<file path="src/rtl/ltc2308_responder.sv">
// LTC2308 ADC emulator: answers CONVST/SCK/SDI from an on-chip master with
// data from an 8-entry channel register file, using the previous frame's config word.
module ltc2308_responder #(
  parameter int SYNC_STAGES = 2,
  parameter int CONV_CYCLES = 80
) (
  input  logic        clk,
  input  logic        reset,
  input  logic        convst,
  input  logic        sck,
  input  logic        sdi,
  output logic        sdo,
  input  logic        wr_en,
  input  logic [2:0]  wr_ch,
  input  logic [11:0] wr_data,
  output logic        busy,
  output logic        frame_done,
  output logic [5:0]  cfg
);

  localparam int CW = (CONV_CYCLES > 1) ? $clog2(CONV_CYCLES) : 1;

  localparam logic [1:0] IDLE  = 2'd0;
  localparam logic [1:0] CONV  = 2'd1;
  localparam logic [1:0] SHIFT = 2'd2;
  localparam logic [1:0] DONE  = 2'd3;

  logic [SYNC_STAGES:0]   convst_s;
  logic [SYNC_STAGES:0]   sck_s;
  logic [SYNC_STAGES-1:0] sdi_s;
  logic                   convst_rise;
  logic                   sck_rise;
  logic                   sck_fall;
  logic                   sdi_q;

  logic [1:0]    state;
  logic [CW-1:0] count;
  logic [3:0]    bit_cnt;
  logic [4:0]    cfg_shift;
  logic [11:0]   shift_reg;
  logic [11:0]   ram [8];

  logic [2:0]  ch_p;
  logic [2:0]  ch_n;
  logic [12:0] diff;
  logic [11:0] result;

  // Top bit of each pin chain is the edge-detector history flop; the edge
  // pulse is registered so sdo lands SYNC_STAGES+2 clk after a pin change.
  always_ff @(posedge clk) begin
    if (reset) begin
      convst_s    <= '0;
      sck_s       <= '0;
      sdi_s       <= '0;
      convst_rise <= 1'b0;
      sck_rise    <= 1'b0;
      sck_fall    <= 1'b0;
      sdi_q       <= 1'b0;
    end else begin
      convst_s    <= (SYNC_STAGES+1)'({convst_s, convst});
      sck_s       <= (SYNC_STAGES+1)'({sck_s, sck});
      sdi_s       <= SYNC_STAGES'({sdi_s, sdi});
      convst_rise <= convst_s[SYNC_STAGES-1] & ~convst_s[SYNC_STAGES];
      sck_rise    <= sck_s[SYNC_STAGES-1] & ~sck_s[SYNC_STAGES];
      sck_fall    <= ~sck_s[SYNC_STAGES-1] & sck_s[SYNC_STAGES];
      sdi_q       <= sdi_s[SYNC_STAGES-1];
    end
  end

  always_ff @(posedge clk) begin
    if (reset) begin
      for (int unsigned i = 0; i < 8; i++) ram[i] <= '0;
    end else if (wr_en) begin
      ram[wr_ch] <= wr_data;
    end
  end

  // Channel index is {S1,S0,O/S}; the differential partner flips O/S.
  assign ch_p = {cfg[3], cfg[2], cfg[4]};
  assign ch_n = {cfg[3], cfg[2], ~cfg[4]};

  always_comb begin
    diff = {1'b0, ram[ch_p]} - {1'b0, ram[ch_n]};
    if (cfg[5]) begin
      result = cfg[1] ? ram[ch_p] : (ram[ch_p] ^ 12'h800);
    end else if (cfg[1]) begin
      result = diff[12] ? '0 : diff[11:0];
    end else begin
      result = diff[12:1];
    end
  end

  always_ff @(posedge clk) begin
    if (reset) begin
      state      <= IDLE;
      sdo        <= 1'b0;
      busy       <= 1'b0;
      frame_done <= 1'b0;
      cfg        <= 6'b100010;
      cfg_shift  <= '0;
      shift_reg  <= '0;
      count      <= '0;
      bit_cnt    <= '0;
    end else begin
      frame_done <= 1'b0;
      // convst outranks any sck edge detected in the same cycle
      if (convst_rise && state != CONV) begin
        state     <= CONV;
        shift_reg <= result;
        count     <= CW'(CONV_CYCLES - 1);
        busy      <= 1'b1;
        sdo       <= 1'b0;
        bit_cnt   <= '0;
      end else begin
        case (state)
          IDLE: sdo <= 1'b0;
          CONV: begin
            if (count == '0) begin
              state   <= SHIFT;
              busy    <= 1'b0;
              sdo     <= shift_reg[11];
              bit_cnt <= '0;
            end else begin
              count <= count - 1'b1;
            end
          end
          SHIFT: begin
            if (sck_rise) begin
              if (bit_cnt < 4'd5) cfg_shift <= {cfg_shift[3:0], sdi_q};
              if (bit_cnt == 4'd5) cfg <= {cfg_shift, sdi_q};
              if (bit_cnt == 4'd11) begin
                frame_done <= 1'b1;
                state      <= DONE;
              end
              bit_cnt <= bit_cnt + 1'b1;
            end else if (sck_fall) begin
              shift_reg <= {shift_reg[10:0], 1'b0};
              sdo       <= shift_reg[10];
            end
          end
          default: begin
            if (sck_fall) sdo <= 1'b0;
          end
        endcase
      end
    end
  end

endmodule
</file>
<file path="config.mk">
export PLATFORM = ihp-sg13g2
export DESIGN_NAME = ltc2308_responder
export DESIGN_NICKNAME = d
export VERILOG_FILES = /design/src/rtl/ltc2308_responder.sv
export SDC_FILE = /design/constraint.sdc
export NUM_CORES = 1
export LEC_CHECK = 0
export BUFFER_PORTS_ARGS = -buffer_cell sg13g2_buf_2
export CAP_MARGIN = 20
export CELL_PAD_IN_SITES_DETAIL_PLACEMENT = 1
export CELL_PAD_IN_SITES_GLOBAL_PLACEMENT = 1
export CORE_MARGIN = 20
export CORE_UTILIZATION = 57
export CTS_BUF_LIST = sg13g2_buf_2
export CTS_CLUSTER_DIAMETER = 150
export DETAILED_ROUTE_END_ITERATION = 10
export HOLD_SLACK_MARGIN = 0.15
export PLACE_DENSITY = 0.95
export SLEW_MARGIN = 40
export SYNTH_ARGS = -nofsm -noshare
export SYNTH_HDL_FRONTEND = slang
export SYNTH_SLANG_ARGS = --single-unit
</file>
<file path="constraint.sdc">
create_clock -name clk -period 3.55 [get_ports clk]
set_clock_uncertainty 0.2 [all_clocks]
set_input_delay 0.355 -clock clk [delete_from_list [all_inputs] [get_ports clk]]
set_output_delay 0.355 -clock clk [all_outputs]
set_load 0.005 [all_outputs]
</file>
==> After elaboration in Yosys (flattened, before gate mapping) <==
Memory sizes are Yosys's and may differ from the RTL's. A register that Yosys moved wholly into a read port is not among the register bits.
Cells that the tools add are included.
{ "op_classes": {"muxes": 38, "shift": 0, "reduce_logical": 23, "n_mul": 0, "n_addsub": 3, "bitwise_logic": 12, "n_eq_ne": 15, "order_cmp": 1, "n_div": 0} }
{ "ops": {"columns": ["op", "n"], "rows": [
  ["$mux 12", 9],
  ["$mux 7", 3],
  ["$reduce_and 4->1", 5],
  ["$mux 1", 15],
  ["$sub 12x12->13", 1],
  ["$ne 2x2->1 const B", 6],
  ["$reduce_or 12->1", 1],
  ["$reduce_bool 2->1", 5],
  ["$mux 3", 3],
  ["$ne 3x3->1 const B", 3],
  ["$not 1->1", 9],
  ["$mux 4", 2],
  ["$pmux 4 s2", 1],
  ["$logic_not 7->1", 1],
  ["$sub 7x1->7 const B", 1],
  ["$mux 2", 3],
  ["$reduce_and 2->1", 3],
  ["$reduce_and 3->1", 2],
  ["$reduce_bool 3->1", 2],
  ["$add 4x1->4 const B", 1],
  ["$eq 4x3->1 const B", 1],
  ["$eq 4x4->1 const B", 1],
  ["$lt 4x3->1 const B", 1],
  ["$ne 2x1->1 const B", 2],
  ["9 further kinds", 11]
]} }
{ "word_totals": {"mem_count": 1, "latchBits": 0, "out_inout_bits": 9, "mem_bits_ro": 0, "ram_bits": 96, "register_bits": 51} }
{ "mem_list": {"columns": ["memory", "words", "word_bits", "read_ports", "rd_clocked_by_memory_dff", "write_ports", "line", "source"], "rows": [
  ["ram", 8, 12, 2, 1, 8, "41", "logic [11:0] ram [8];"]
]} }

==> Logic depth before layout (Yosys ltp) <==
Gate-level depths: netlist of the first run.
An unclocked memory read counts as a cell.
{ "logic_depth": {"word_depth": 7, "mapped_depth": 16, "ltp_nobuf": 10} }

==> Least setup slack after synthesis of the first run <==
No wires, ideal clock.
{ "synth_path": {"path_kind": "register to register", "from": "register with a tool-made name", "to": "register shift_reg[3]", "required_time_ns": 3.225, "arrival_time_ns": 1.806, "stages_incl_launch_ff": 15, "n_path_buf": 4, "slack_ns": 1.419, "setup_ns": 0.125, "path_cell_list": "dfrbpq_1 > buf_8 > mux4_1 > mux2_1 > nand2b_2 > a21oi_2 > a221oi_1 > buf_4 > nand3b_1 > buf_4 > a22oi_1 > nand3b_1 > buf_4 > a221oi_1 > nor3_2"} }
{ "synth_lines": {"columns": ["element", "line", "source"], "rows": [
  ["to (signal assigned)", "109", "shift_reg <= result;"],
  ["to (signal assigned)", "137", "shift_reg <= {shift_reg[10:0], 1'b0};"],
  ["to (decl)", "40", "logic [11:0] shift_reg;"]
]} }

==> Final worst setup path of the first run <==
{ "layout_path": {"from": "register cfg[4]", "to": "register shift_reg[8]"} }
{ "layout_via": {"elab_chain_cells": 7} }
{ "layout_rtl": {"columns": ["element", "line", "source"], "rows": [
  ["from (decl)", "18", "output logic [5:0] cfg"],
  ["from (signal assigned)", "130", "if (bit_cnt == 4'd5) cfg <= {cfg_shift, sdi_q};"],
  ["$not 1->1 (*)", "80", "assign ch_n = {cfg[3], cfg[2], ~cfg[4]};"],
  ["$mem_v2 8x12 (*)", null, null],
  ["$sub 12x12->13 (*)", "83", "diff = {1'b0, ram[ch_p]} - {1'b0, ram[ch_n]};"],
  ["$mux 12", "87", "result = diff[12] ? '0 : diff[11:0];"],
  ["$mux 12 (*)", "86", "end else if (cfg[1]) begin"],
  ["$mux 12 (*)", "84", "if (cfg[5]) begin"],
  ["$mux 12 (*)", "107", "if (convst_rise && state != CONV) begin"]
]} }
Every way passes the cells marked *; elsewhere a longest branch is shown, timed or not.
A chain may end at the register's enable or synchronous reset.

==> results.toml, run 1 <==
[layout]
drive_above_1_share_pct = 7.89
syn_to_final_growth_pct = 14.6
antenna_cells = 0
stdcell_count = 1178
largest_register_ffs = 96
final_area_mm2 = 0.0187
fin_nets = 1191
final_util_pct = 66.6

[timing]
period_share_pct = 85.2
setup_viol = 0
drv_fanout = 1
slew_viol_final = 0
final.setup.tns_ns = 0
setup_ws_ns = 0.525
relSlewSlack_pct = 67.9
timing.fmax_ghz = 0.331
period_minus_slack_ns = 3.02
rsz0062_at_grt = "no"
worst_pin_slew_ns = 0.806
timing.final.hold_violations = 0

[worst_setup_path]
crit_type = "register to register"
arrival_ns = 3.14
cp.required_ns = 3.67
cp-start-kind = "register"
crit_path_end_kind = "register"
crit_fanout = 6

[route]
drtIter0Drc = 903
num_vias = 8659
drt-total-wl_um = 46700
drtAntennaViolNets = 0
vias_per_cell = 7.35
firstDrtPassIters = 5
route.detailed.drc = 0
routedWlPerCell_um = 39.6

[clock_network]
clock-sinks = 150
holdBufCountCts = 58
cts_buffers = 49
clock_path_buffers = 3
cts_setup_buffers = 0
tritoncts = "built"
cts_resized = 0
insertion_delay_ns = 0.48
htree_levels = 5
path_clk_slew_ns = 0.11
cts-root-buf = "buf_2"

[flow_run]
cap_violations = 0

[grt]
antenna_found_initial = 0
metal3_usage_pct = 17.7
grt_pass1_vias = 8439
grt_pass1_wl_um = 68700
grt_use_metal4_pct = 2.25
grt-ovfl-total = 0
grt_max_degree = 17
grtUsageTotal_pct = 14.0
top_usage_layer = "Metal2"
grt_util_metal2_pct = 38.9

[yosys]
yosysWarnings = 1
syn_inst = 893
ys_ff_latch = 150
syn-cell-area_mm2 = 0.0163
avgSynthCellArea_um2 = 18.3
synth-seq-area-share_pct = 45.0
ys_types = 39

[placed_design]
place_area_mm2 = 0.0173
place.gp.congestion = 0.487
post-place-ws_ns = 0.761
dp_cells = 1061
dpl.hpwl_um = 26300
port_buffers = 29

[die]
io-pin-count = 30
rows = 44
die_y_um = 209
die-area_mm2 = 0.0438
initial_core_util_pct = 58.1
coreArea_mm2 = 0.0281
fp.dieW_um = 209
taps = 0

[pwr]
leakage_uw = 0.551
max-vdd-ir-drop_mv = 4.06
powerDensity_mw_per_mm2 = 179

[run_status]
status = "finished, violations left"
violations = "max-fanout violations"

[worst_hold_path]
hold_path_class = "register to register"
cell type report:
type                       instances  area [µm²]
multi-input combinational        646        7970
fill                            1726        9390
sequential                       150        7350
clock buffer                      49         445
inverter                          17        92.5
tie                              150        1090
clock inverter                    10        54.4
timing repair buffer             156        1710
cells in the final DEF, fill, tap and decap left out, types with 3 or more instances in the layout:
cell	n
a21oi_1	40
nor2b_1	72
nand2_1	136
and3_1	3
xnor2_1	8
a221oi_1	13
tiehi	150
nor3_1	13
mux2_1	96
or2_1	4
nand3_1	17
xor2_1	7
nor2b_2	4
nand4_1	5
buf_2	80
a22oi_1	7
inv_1	27
dfrbpq_1	150
and2_1	10
buf_1	67
o21ai_1	85
nand3b_1	4
dlygate4sd3_1	58
nor3_2	3
nor2_1	35
mux4_1	43
nand2b_1	26
Yosys cell counts (all sizes together):
cell	n	area, µm²
a21o	2	25.4
a221oi	13	189
nor3	16	167
nand3b	4	50.8
nor2	36	265
or2	4	36.3
and2	10	90.7
xnor2	8	116
o21ai	85	771
a21oi	41	377
mux4	43	1640
nand3	17	154
a22oi	7	75.9
and3	3	38.1
xor2	7	102
nand2	137	998
tiehi	1	7.26
dfrbpq	150	7350
nor4	2	21.8
or4	2	29.0
or3	2	25.4
nand2b	28	265
inv	17	92.5
mux2	97	1760
buf	79	911
nor2b	76	704
and4	1	14.5
nand4	5	54.4
cells by family (layout without fill, tap and decap cells):
group / after synthesis / in the layout / synth area share [%]
flops: 150 / 150 / 45.0
mux: 140 / 140 / 20.8
other cells: 1 / 150 / 0.0444
compound gates: 148 / 148 / 8.81
xor+xnor: 15 / 15 / 1.33
simple gates: 343 / 343 / 17.8
buf+inv: 96 / 232 / 6.14
final timing paths:
kind / from / to / slack (ns) / cells past startpoint
min reg2reg: ram[4][9] / ram[4][9] / 0.14 / 2
max reg2reg: cfg[4] / shift_reg[8] / 0.53 / 13
min: ram[4][9] / ram[4][9] / 0.14 / 2
max: cfg[4] / shift_reg[8] / 0.53 / 13
routing by layer:
metal | part of all wire (%) | vias up | wire [µm]
Metal1 | - | 3680 | -
Metal2 | 51 | 4247 | 23700
Metal3 | 36 | 716 | 16900
Metal4 | 13 | 16 | 6020
Metal5 | 0.17 | - | 80
per-stage QoR:
| step | hold slack (ns) | power, µW |
|---|---|---|
| floorplan | 0.0144 | 2510 |
| global placement | 0.0191 | 2550 |
| detailed placement | 0.0287 | 2560 |
| CTS | 0.151 | 3260 |
| global route | 0.171 | 3430 |
| finish | 0.144 | 3350 |
critical path, stage by stage (launching register included):
cell      delay, ns
dfrbpq_1       0.29
buf_1          0.23
buf_1          0.28
mux4_1         0.19
mux2_1         0.14
nor2b_2        0.18
o21ai_1        0.22
or2_1          0.16
a22oi_1        0.19
a22oi_1        0.12
nand3b_1       0.27
buf_1          0.18
a221oi_1       0.15
a221oi_1       0.09
power by group:
group          internal, µW  switching, µW
Combinational          94.7            147
Sequential             2310           23.2
Clock                   282            495
No activity file was read; power rests on OpenSTA's default activity.
==> run 2, diff against run 1 <==
--- a/config.mk
+++ b/config.mk
@@ -9,13 +9,14 @@
 export CAP_MARGIN = 20
 export CELL_PAD_IN_SITES_DETAIL_PLACEMENT = 1
 export CELL_PAD_IN_SITES_GLOBAL_PLACEMENT = 1
+export CORE_ASPECT_RATIO = 0.7
 export CORE_MARGIN = 20
 export CORE_UTILIZATION = 57
 export CTS_BUF_LIST = sg13g2_buf_2
 export CTS_CLUSTER_DIAMETER = 150
 export DETAILED_ROUTE_END_ITERATION = 10
 export HOLD_SLACK_MARGIN = 0.15
-export PLACE_DENSITY = 0.95
+export PLACE_DENSITY = 0.94
 export SLEW_MARGIN = 40
 export SYNTH_ARGS = -nofsm -noshare
 export SYNTH_HDL_FRONTEND = slang
==> run 2 against run 1 <==
Net effect: the flow still finishes with violations (max-fanout violations); hold slack better by 0.0011 ns; routed wire length shrank 12%; maximum frequency decreased by 0.48%; utilization increased by 1.9 points; clock power decreased by 2.8%; non-clock buffer count is 8 higher; worst setup slack worse by 0.015 ns; power is 0.90% lower; die area is 0.49% higher; critical endpoint is now shift_reg[3]; largest power group unchanged.
==> results.toml, run 2 (same netlist as run 1, synthesis figures left out) <==
[run_status]
status = "finished, violations left"
violations = "max-fanout violations"

[clock_network]
cts_buffers = 49
path_clk_slew_ns = 0.08
tritoncts = "built"
holdBufCountCts = 66
clock_path_buffers = 3
htree_levels = 5
cts_setup_buffers = 0
insertion_delay_ns = 0.48
cts-root-buf = "buf_2"
cts_resized = 0
clock-sinks = 150

[grt]
grtUsageTotal_pct = 12.3
antenna_found_initial = 0
grt_max_degree = 17
grt_pass1_vias = 8184
grt-ovfl-total = 0
grt_pass1_wl_um = 62200

[worst_setup_path]
crit_type = "register to register"
cp-start-kind = "register"
crit_path_end_kind = "register"
arrival_ns = 3.20
cp.required_ns = 3.71
crit_fanout = 8

[timing]
timing.final.hold_violations = 0
relSlewSlack_pct = 59.9
period_share_pct = 85.6
worst_pin_slew_ns = 1.01
rsz0062_at_grt = "no"
final.setup.tns_ns = 0
slew_viol_final = 0
period_minus_slack_ns = 3.04
timing.fmax_ghz = 0.329
setup_viol = 0
drv_fanout = 1

[layout]
layout_common_cells = "dfrbpq_1 (150), tiehi (150), nand2_1 (136), mux2_1 (96), o21ai_1 (85)"
largest_register_ffs = 96
fill_cells = 1693
fin_nets = 1199
drive_above_1_share_pct = 7.76
antenna_cells = 0
syn_to_final_growth_pct = 15.4

[die]
die_y_um = 182
coreArea_mm2 = 0.0275
fp.dieW_um = 242
taps = 0
rows = 36
die-area_mm2 = 0.0440
io-pin-count = 30
initial_core_util_pct = 59.4

[route]
routedWlPerCell_um = 34.6
drt-total-wl_um = 41000
route.detailed.drc = 0
drtIter0Drc = 604
drtAntennaViolNets = 0
firstDrtPassIters = 4
num_vias = 7926
vias_per_cell = 6.68

[pwr]
total_power_uw = 3320
powerDensity_mw_per_mm2 = 176
leakage_uw = 0.507
max-vdd-ir-drop_mv = 2.61

[placed_design]
port_buffers = 29
place.gp.congestion = 0.487
dpl.hpwl_um = 26600

[worst_hold_path]
hold_path_class = "register to register"

[flow_run]
cap_violations = 0
[run 2: cell types whose count changed in the layout (fill, tap and decap cells not counted), sizes merged]
cell | before | now
dlygate4sd3 | 58 | 66
[run 2: layout make-up]
type	instances	area [µm²]	share of cell area (%)
clock inverter	10	54.4	0.289
multi-input combinational	646	7970	42.3
tie	150	1090	5.78
timing repair buffer	164	1850	9.81
inverter	17	92.5	0.491
sequential	150	7350	39.0
clock buffer	49	445	2.36
[run 2: worst paths after layout]
kind	slack [ns]	to	depth (start not counted)	from
worst max-delay path	0.51	shift_reg[3]	12	register
worst min-delay path	0.15	cfg[5]	2	cfg_shift[4]
worst max register to register	0.51	shift_reg[3]	12	register
worst min register to register	0.15	cfg[5]	2	cfg_shift[4]
[run 2: where the power goes]
group | switching, µW | internal, µW
Sequential | 21.1 | 2310
Combinational | 135 | 98.2
Clock | 473 | 282
[run 2: through the flow]
stage	instances	util [%]	worst slack [ns]	hold slack (ns)	area, µm²
floorplan	1042	-	1.42	0.0144	17400
global placement	1061	62.8	0.772	0.0185	17300
detailed placement	1061	62.8	0.586	0.0279	17300
CTS	1186	68.5	0.589	0.152	18800
global route	1186	68.5	0.360	0.162	18800
finish	1186	68.5	0.511	0.145	18800
[run 2: routing by layer]
| layer | up-vias | routed length, µm | track usage, % |
|---|---|---|---|
| Metal5 | - | 13 | 0 |
| Metal3 | 346 | 17200 | 18.5 |
| Metal2 | 3892 | 21300 | 31.3 |
| Metal1 | 3686 | - | - |
| Metal4 | 2 | 2400 | 0.708 |
[run 2: critical path, stage by stage, from the launching register on]
cell	delay, ns
dfrbpq_1	0.33
buf_1	0.37
mux4_1	0.33
mux2_1	0.20
nor2b_2	0.13
o21ai_1	0.20
or2_1	0.15
a22oi_1	0.18
a22oi_1	0.12
nand3b_1	0.24
buf_1	0.19
a221oi_1	0.22
nor3_2	0.08
==> run 3, diff against run 2 <==
--- a/config.mk
+++ b/config.mk
@@ -6,7 +6,7 @@
 export NUM_CORES = 1
 export LEC_CHECK = 0
 export BUFFER_PORTS_ARGS = -buffer_cell sg13g2_buf_2
-export CAP_MARGIN = 20
+export CAP_MARGIN = 0
 export CELL_PAD_IN_SITES_DETAIL_PLACEMENT = 1
 export CELL_PAD_IN_SITES_GLOBAL_PLACEMENT = 1
 export CORE_ASPECT_RATIO = 0.7
@@ -16,7 +16,7 @@
 export CTS_CLUSTER_DIAMETER = 150
 export DETAILED_ROUTE_END_ITERATION = 10
 export HOLD_SLACK_MARGIN = 0.15
-export PLACE_DENSITY = 0.94
+export PLACE_DENSITY = 0.95
 export SLEW_MARGIN = 40
 export SYNTH_ARGS = -nofsm -noshare
 export SYNTH_HDL_FRONTEND = slang
==> run 3 against run 2 <==
Net effect: the run still ends with max-fanout violations unresolved; count of clock-buffer cells in the layout is the same; sequential power is essentially flat; routed wire length grew 14%; non-clock buffer count shrank 8.
==> results.toml, run 3 (same netlist as run 1, synthesis figures left out) <==
[pwr]
intPower_uw = 2690
p_comb_share_pct = 7.3
seq_power_share_pct = 69.7
p_switching_uw = 659
powerDensity_mw_per_mm2 = 179
switching_share_pct = 19.7
leakage_uw = 0.515
max-vdd-ir-drop_mv = 2.33
power.share.clock_pct = 23.0

[grt]
grt_max_degree = 17
grt_pass1_wl_um = 69100
grt-ovfl-total = 0
grtUsageTotal_pct = 13.9
antenna_found_initial = 0
grt_pass1_vias = 8512

[worst_setup_path]
crit_path_end_kind = "register"
crit_type = "register to register"
rr_startpoint = "cfg[3]"
arrival_ns = 3.37
cp-start-kind = "register"
r2r_slack_ns = 0.29
crit_fanout = 8
timing.critical_path.from = "cfg[3]"
cp.required_ns = 3.66

[run_status]
status = "finished, violations left"
violations = "max-fanout violations"

[clock_network]
cts-root-buf = "buf_2"
htree_levels = 5
clock-sinks = 150
clock_path_buffers = 3
tritoncts = "built"
insertion_delay_ns = 0.49
path_clk_slew_ns = 0.09
cts_buffers = 49

[die]
die-area_mm2 = 0.0440
io-pin-count = 30
initial_core_util_pct = 59.4
fp.dieW_um = 242
coreArea_mm2 = 0.0275
die_y_um = 182
rows = 36
taps = 0

[layout]
largest_register_ffs = 96
drive_above_1_share_pct = 7.81
antenna_cells = 0
multi_input_area_mm2 = 0.00797
fin_nets = 1191
syn_to_final_growth_pct = 14.6
register_area_mm2 = 0.00735
fill_cells = 1680
layout_common_cells = "dfrbpq_1 (150), tiehi (150), nand2_1 (136), mux2_1 (96), o21ai_1 (85)"

[route]
num_vias = 8632
drtAntennaViolNets = 0
routedWlPerCell_um = 39.6
drtIter0Drc = 679
firstDrtPassIters = 5
route.detailed.drc = 0
vias_per_cell = 7.33
drt-total-wl_um = 46600

[timing]
worst_pin_slew_ns = 0.939
drv_fanout = 1
slew_viol_final = 0
setup_viol = 0
final.setup.tns_ns = 0
relSlewSlack_pct = 62.5
period_share_pct = 91.8
period_minus_slack_ns = 3.26
rsz0062_at_grt = "no"
timing.final.hold_violations = 0
hold-worst-slack_ns = 0.148
timing.fmax_ghz = 0.307

[flow_run]
cap_violations = 0

[worst_hold_path]
min-delay-start = "ram[5][6]"
hold_path_class = "register to register"

[placed_design]
port_buffers = 29
place.gp.congestion = 0.492
dpl.hpwl_um = 25500
-- run 3: cell types whose count changed in the layout (fill, tap and decap cells not counted) --
cell           before  now
dlygate4sd3_1      66   59
buf_4               1    0
buf_2              78   79
buf_1              68   67
-- run 3: layout make-up --
class                      count  share of cell area, %
sequential                   150                   39.3
clock inverter                10                  0.291
tie                          150                   5.82
inverter                      17                  0.494
multi-input combinational    646                   42.6
clock buffer                  49                   2.37
timing repair buffer         156                   9.20
-- run 3: worst max-delay path, cell delays in order, from the launching register on --
cell	delay (ns)
dfrbpq_1	0.45
buf_1	0.41
mux4_1	0.32
mux2_1	0.19
nand2b_1	0.11
o21ai_1	0.31
or2_1	0.15
a22oi_1	0.16
a22oi_1	0.13
nand3b_1	0.19
buf_1	0.19
nand2_1	0.10
a221oi_1	0.18
-- run 3: power groups by stage --
| stage | registers [µW] | logic, µW | clock network [µW] |
|---|---|---|---|
| floorplan | 2360 | 146 | 0 |
| global placement | 2370 | 178 | 0 |
| detailed placement | 2370 | 185 | 0 |
| CTS | 2330 | 216 | 728 |
| global route | 2330 | 260 | 836 |
| finish | 2330 | 245 | 770 |
-- run 3: metrics by stage --
stage / cell area, µm² / util [%] / total power (µW) / instances / worst slack [ns]
finish: 18700 / 68.1 / 3340 / 1178 / 0.290
global route: 18700 / 68.1 / 3420 / 1178 / 0.196
global placement: 17300 / 62.8 / 2550 / 1060 / 0.703
CTS: 18700 / 68.1 / 3270 / 1178 / 0.532
detailed placement: 17300 / 62.8 / 2560 / 1060 / 0.568
floorplan: 17400 / - / 2510 / 1042 / 1.42
-- run 3: timing repair --
| action | in CTS | in global routing |
|---|---|---|
| setup buffers | 0 | 0 |
| resized for setup | 0 | 0 |
| endpoints found under the hold margin | 112 | 0 |
| hold buffers | 59 | 0 |
-- run 3: routing by layer --
layer,track usage [%],wire (µm),share of wire [%],vias up
Metal5,0,66,0.14,-
Metal4,1.01,4370,9.4,12
Metal3,19.4,18200,39,634
Metal2,37.0,23900,51,4306
Metal1,-,-,-,3680
-- run 3: final timing paths --
path | endpoint | cells after the start
hold / removal | ram[5][6] | 2
setup / recovery | shift_reg[1] | 12
setup reg to reg | shift_reg[1] | 12
hold reg to reg | ram[5][6] | 2
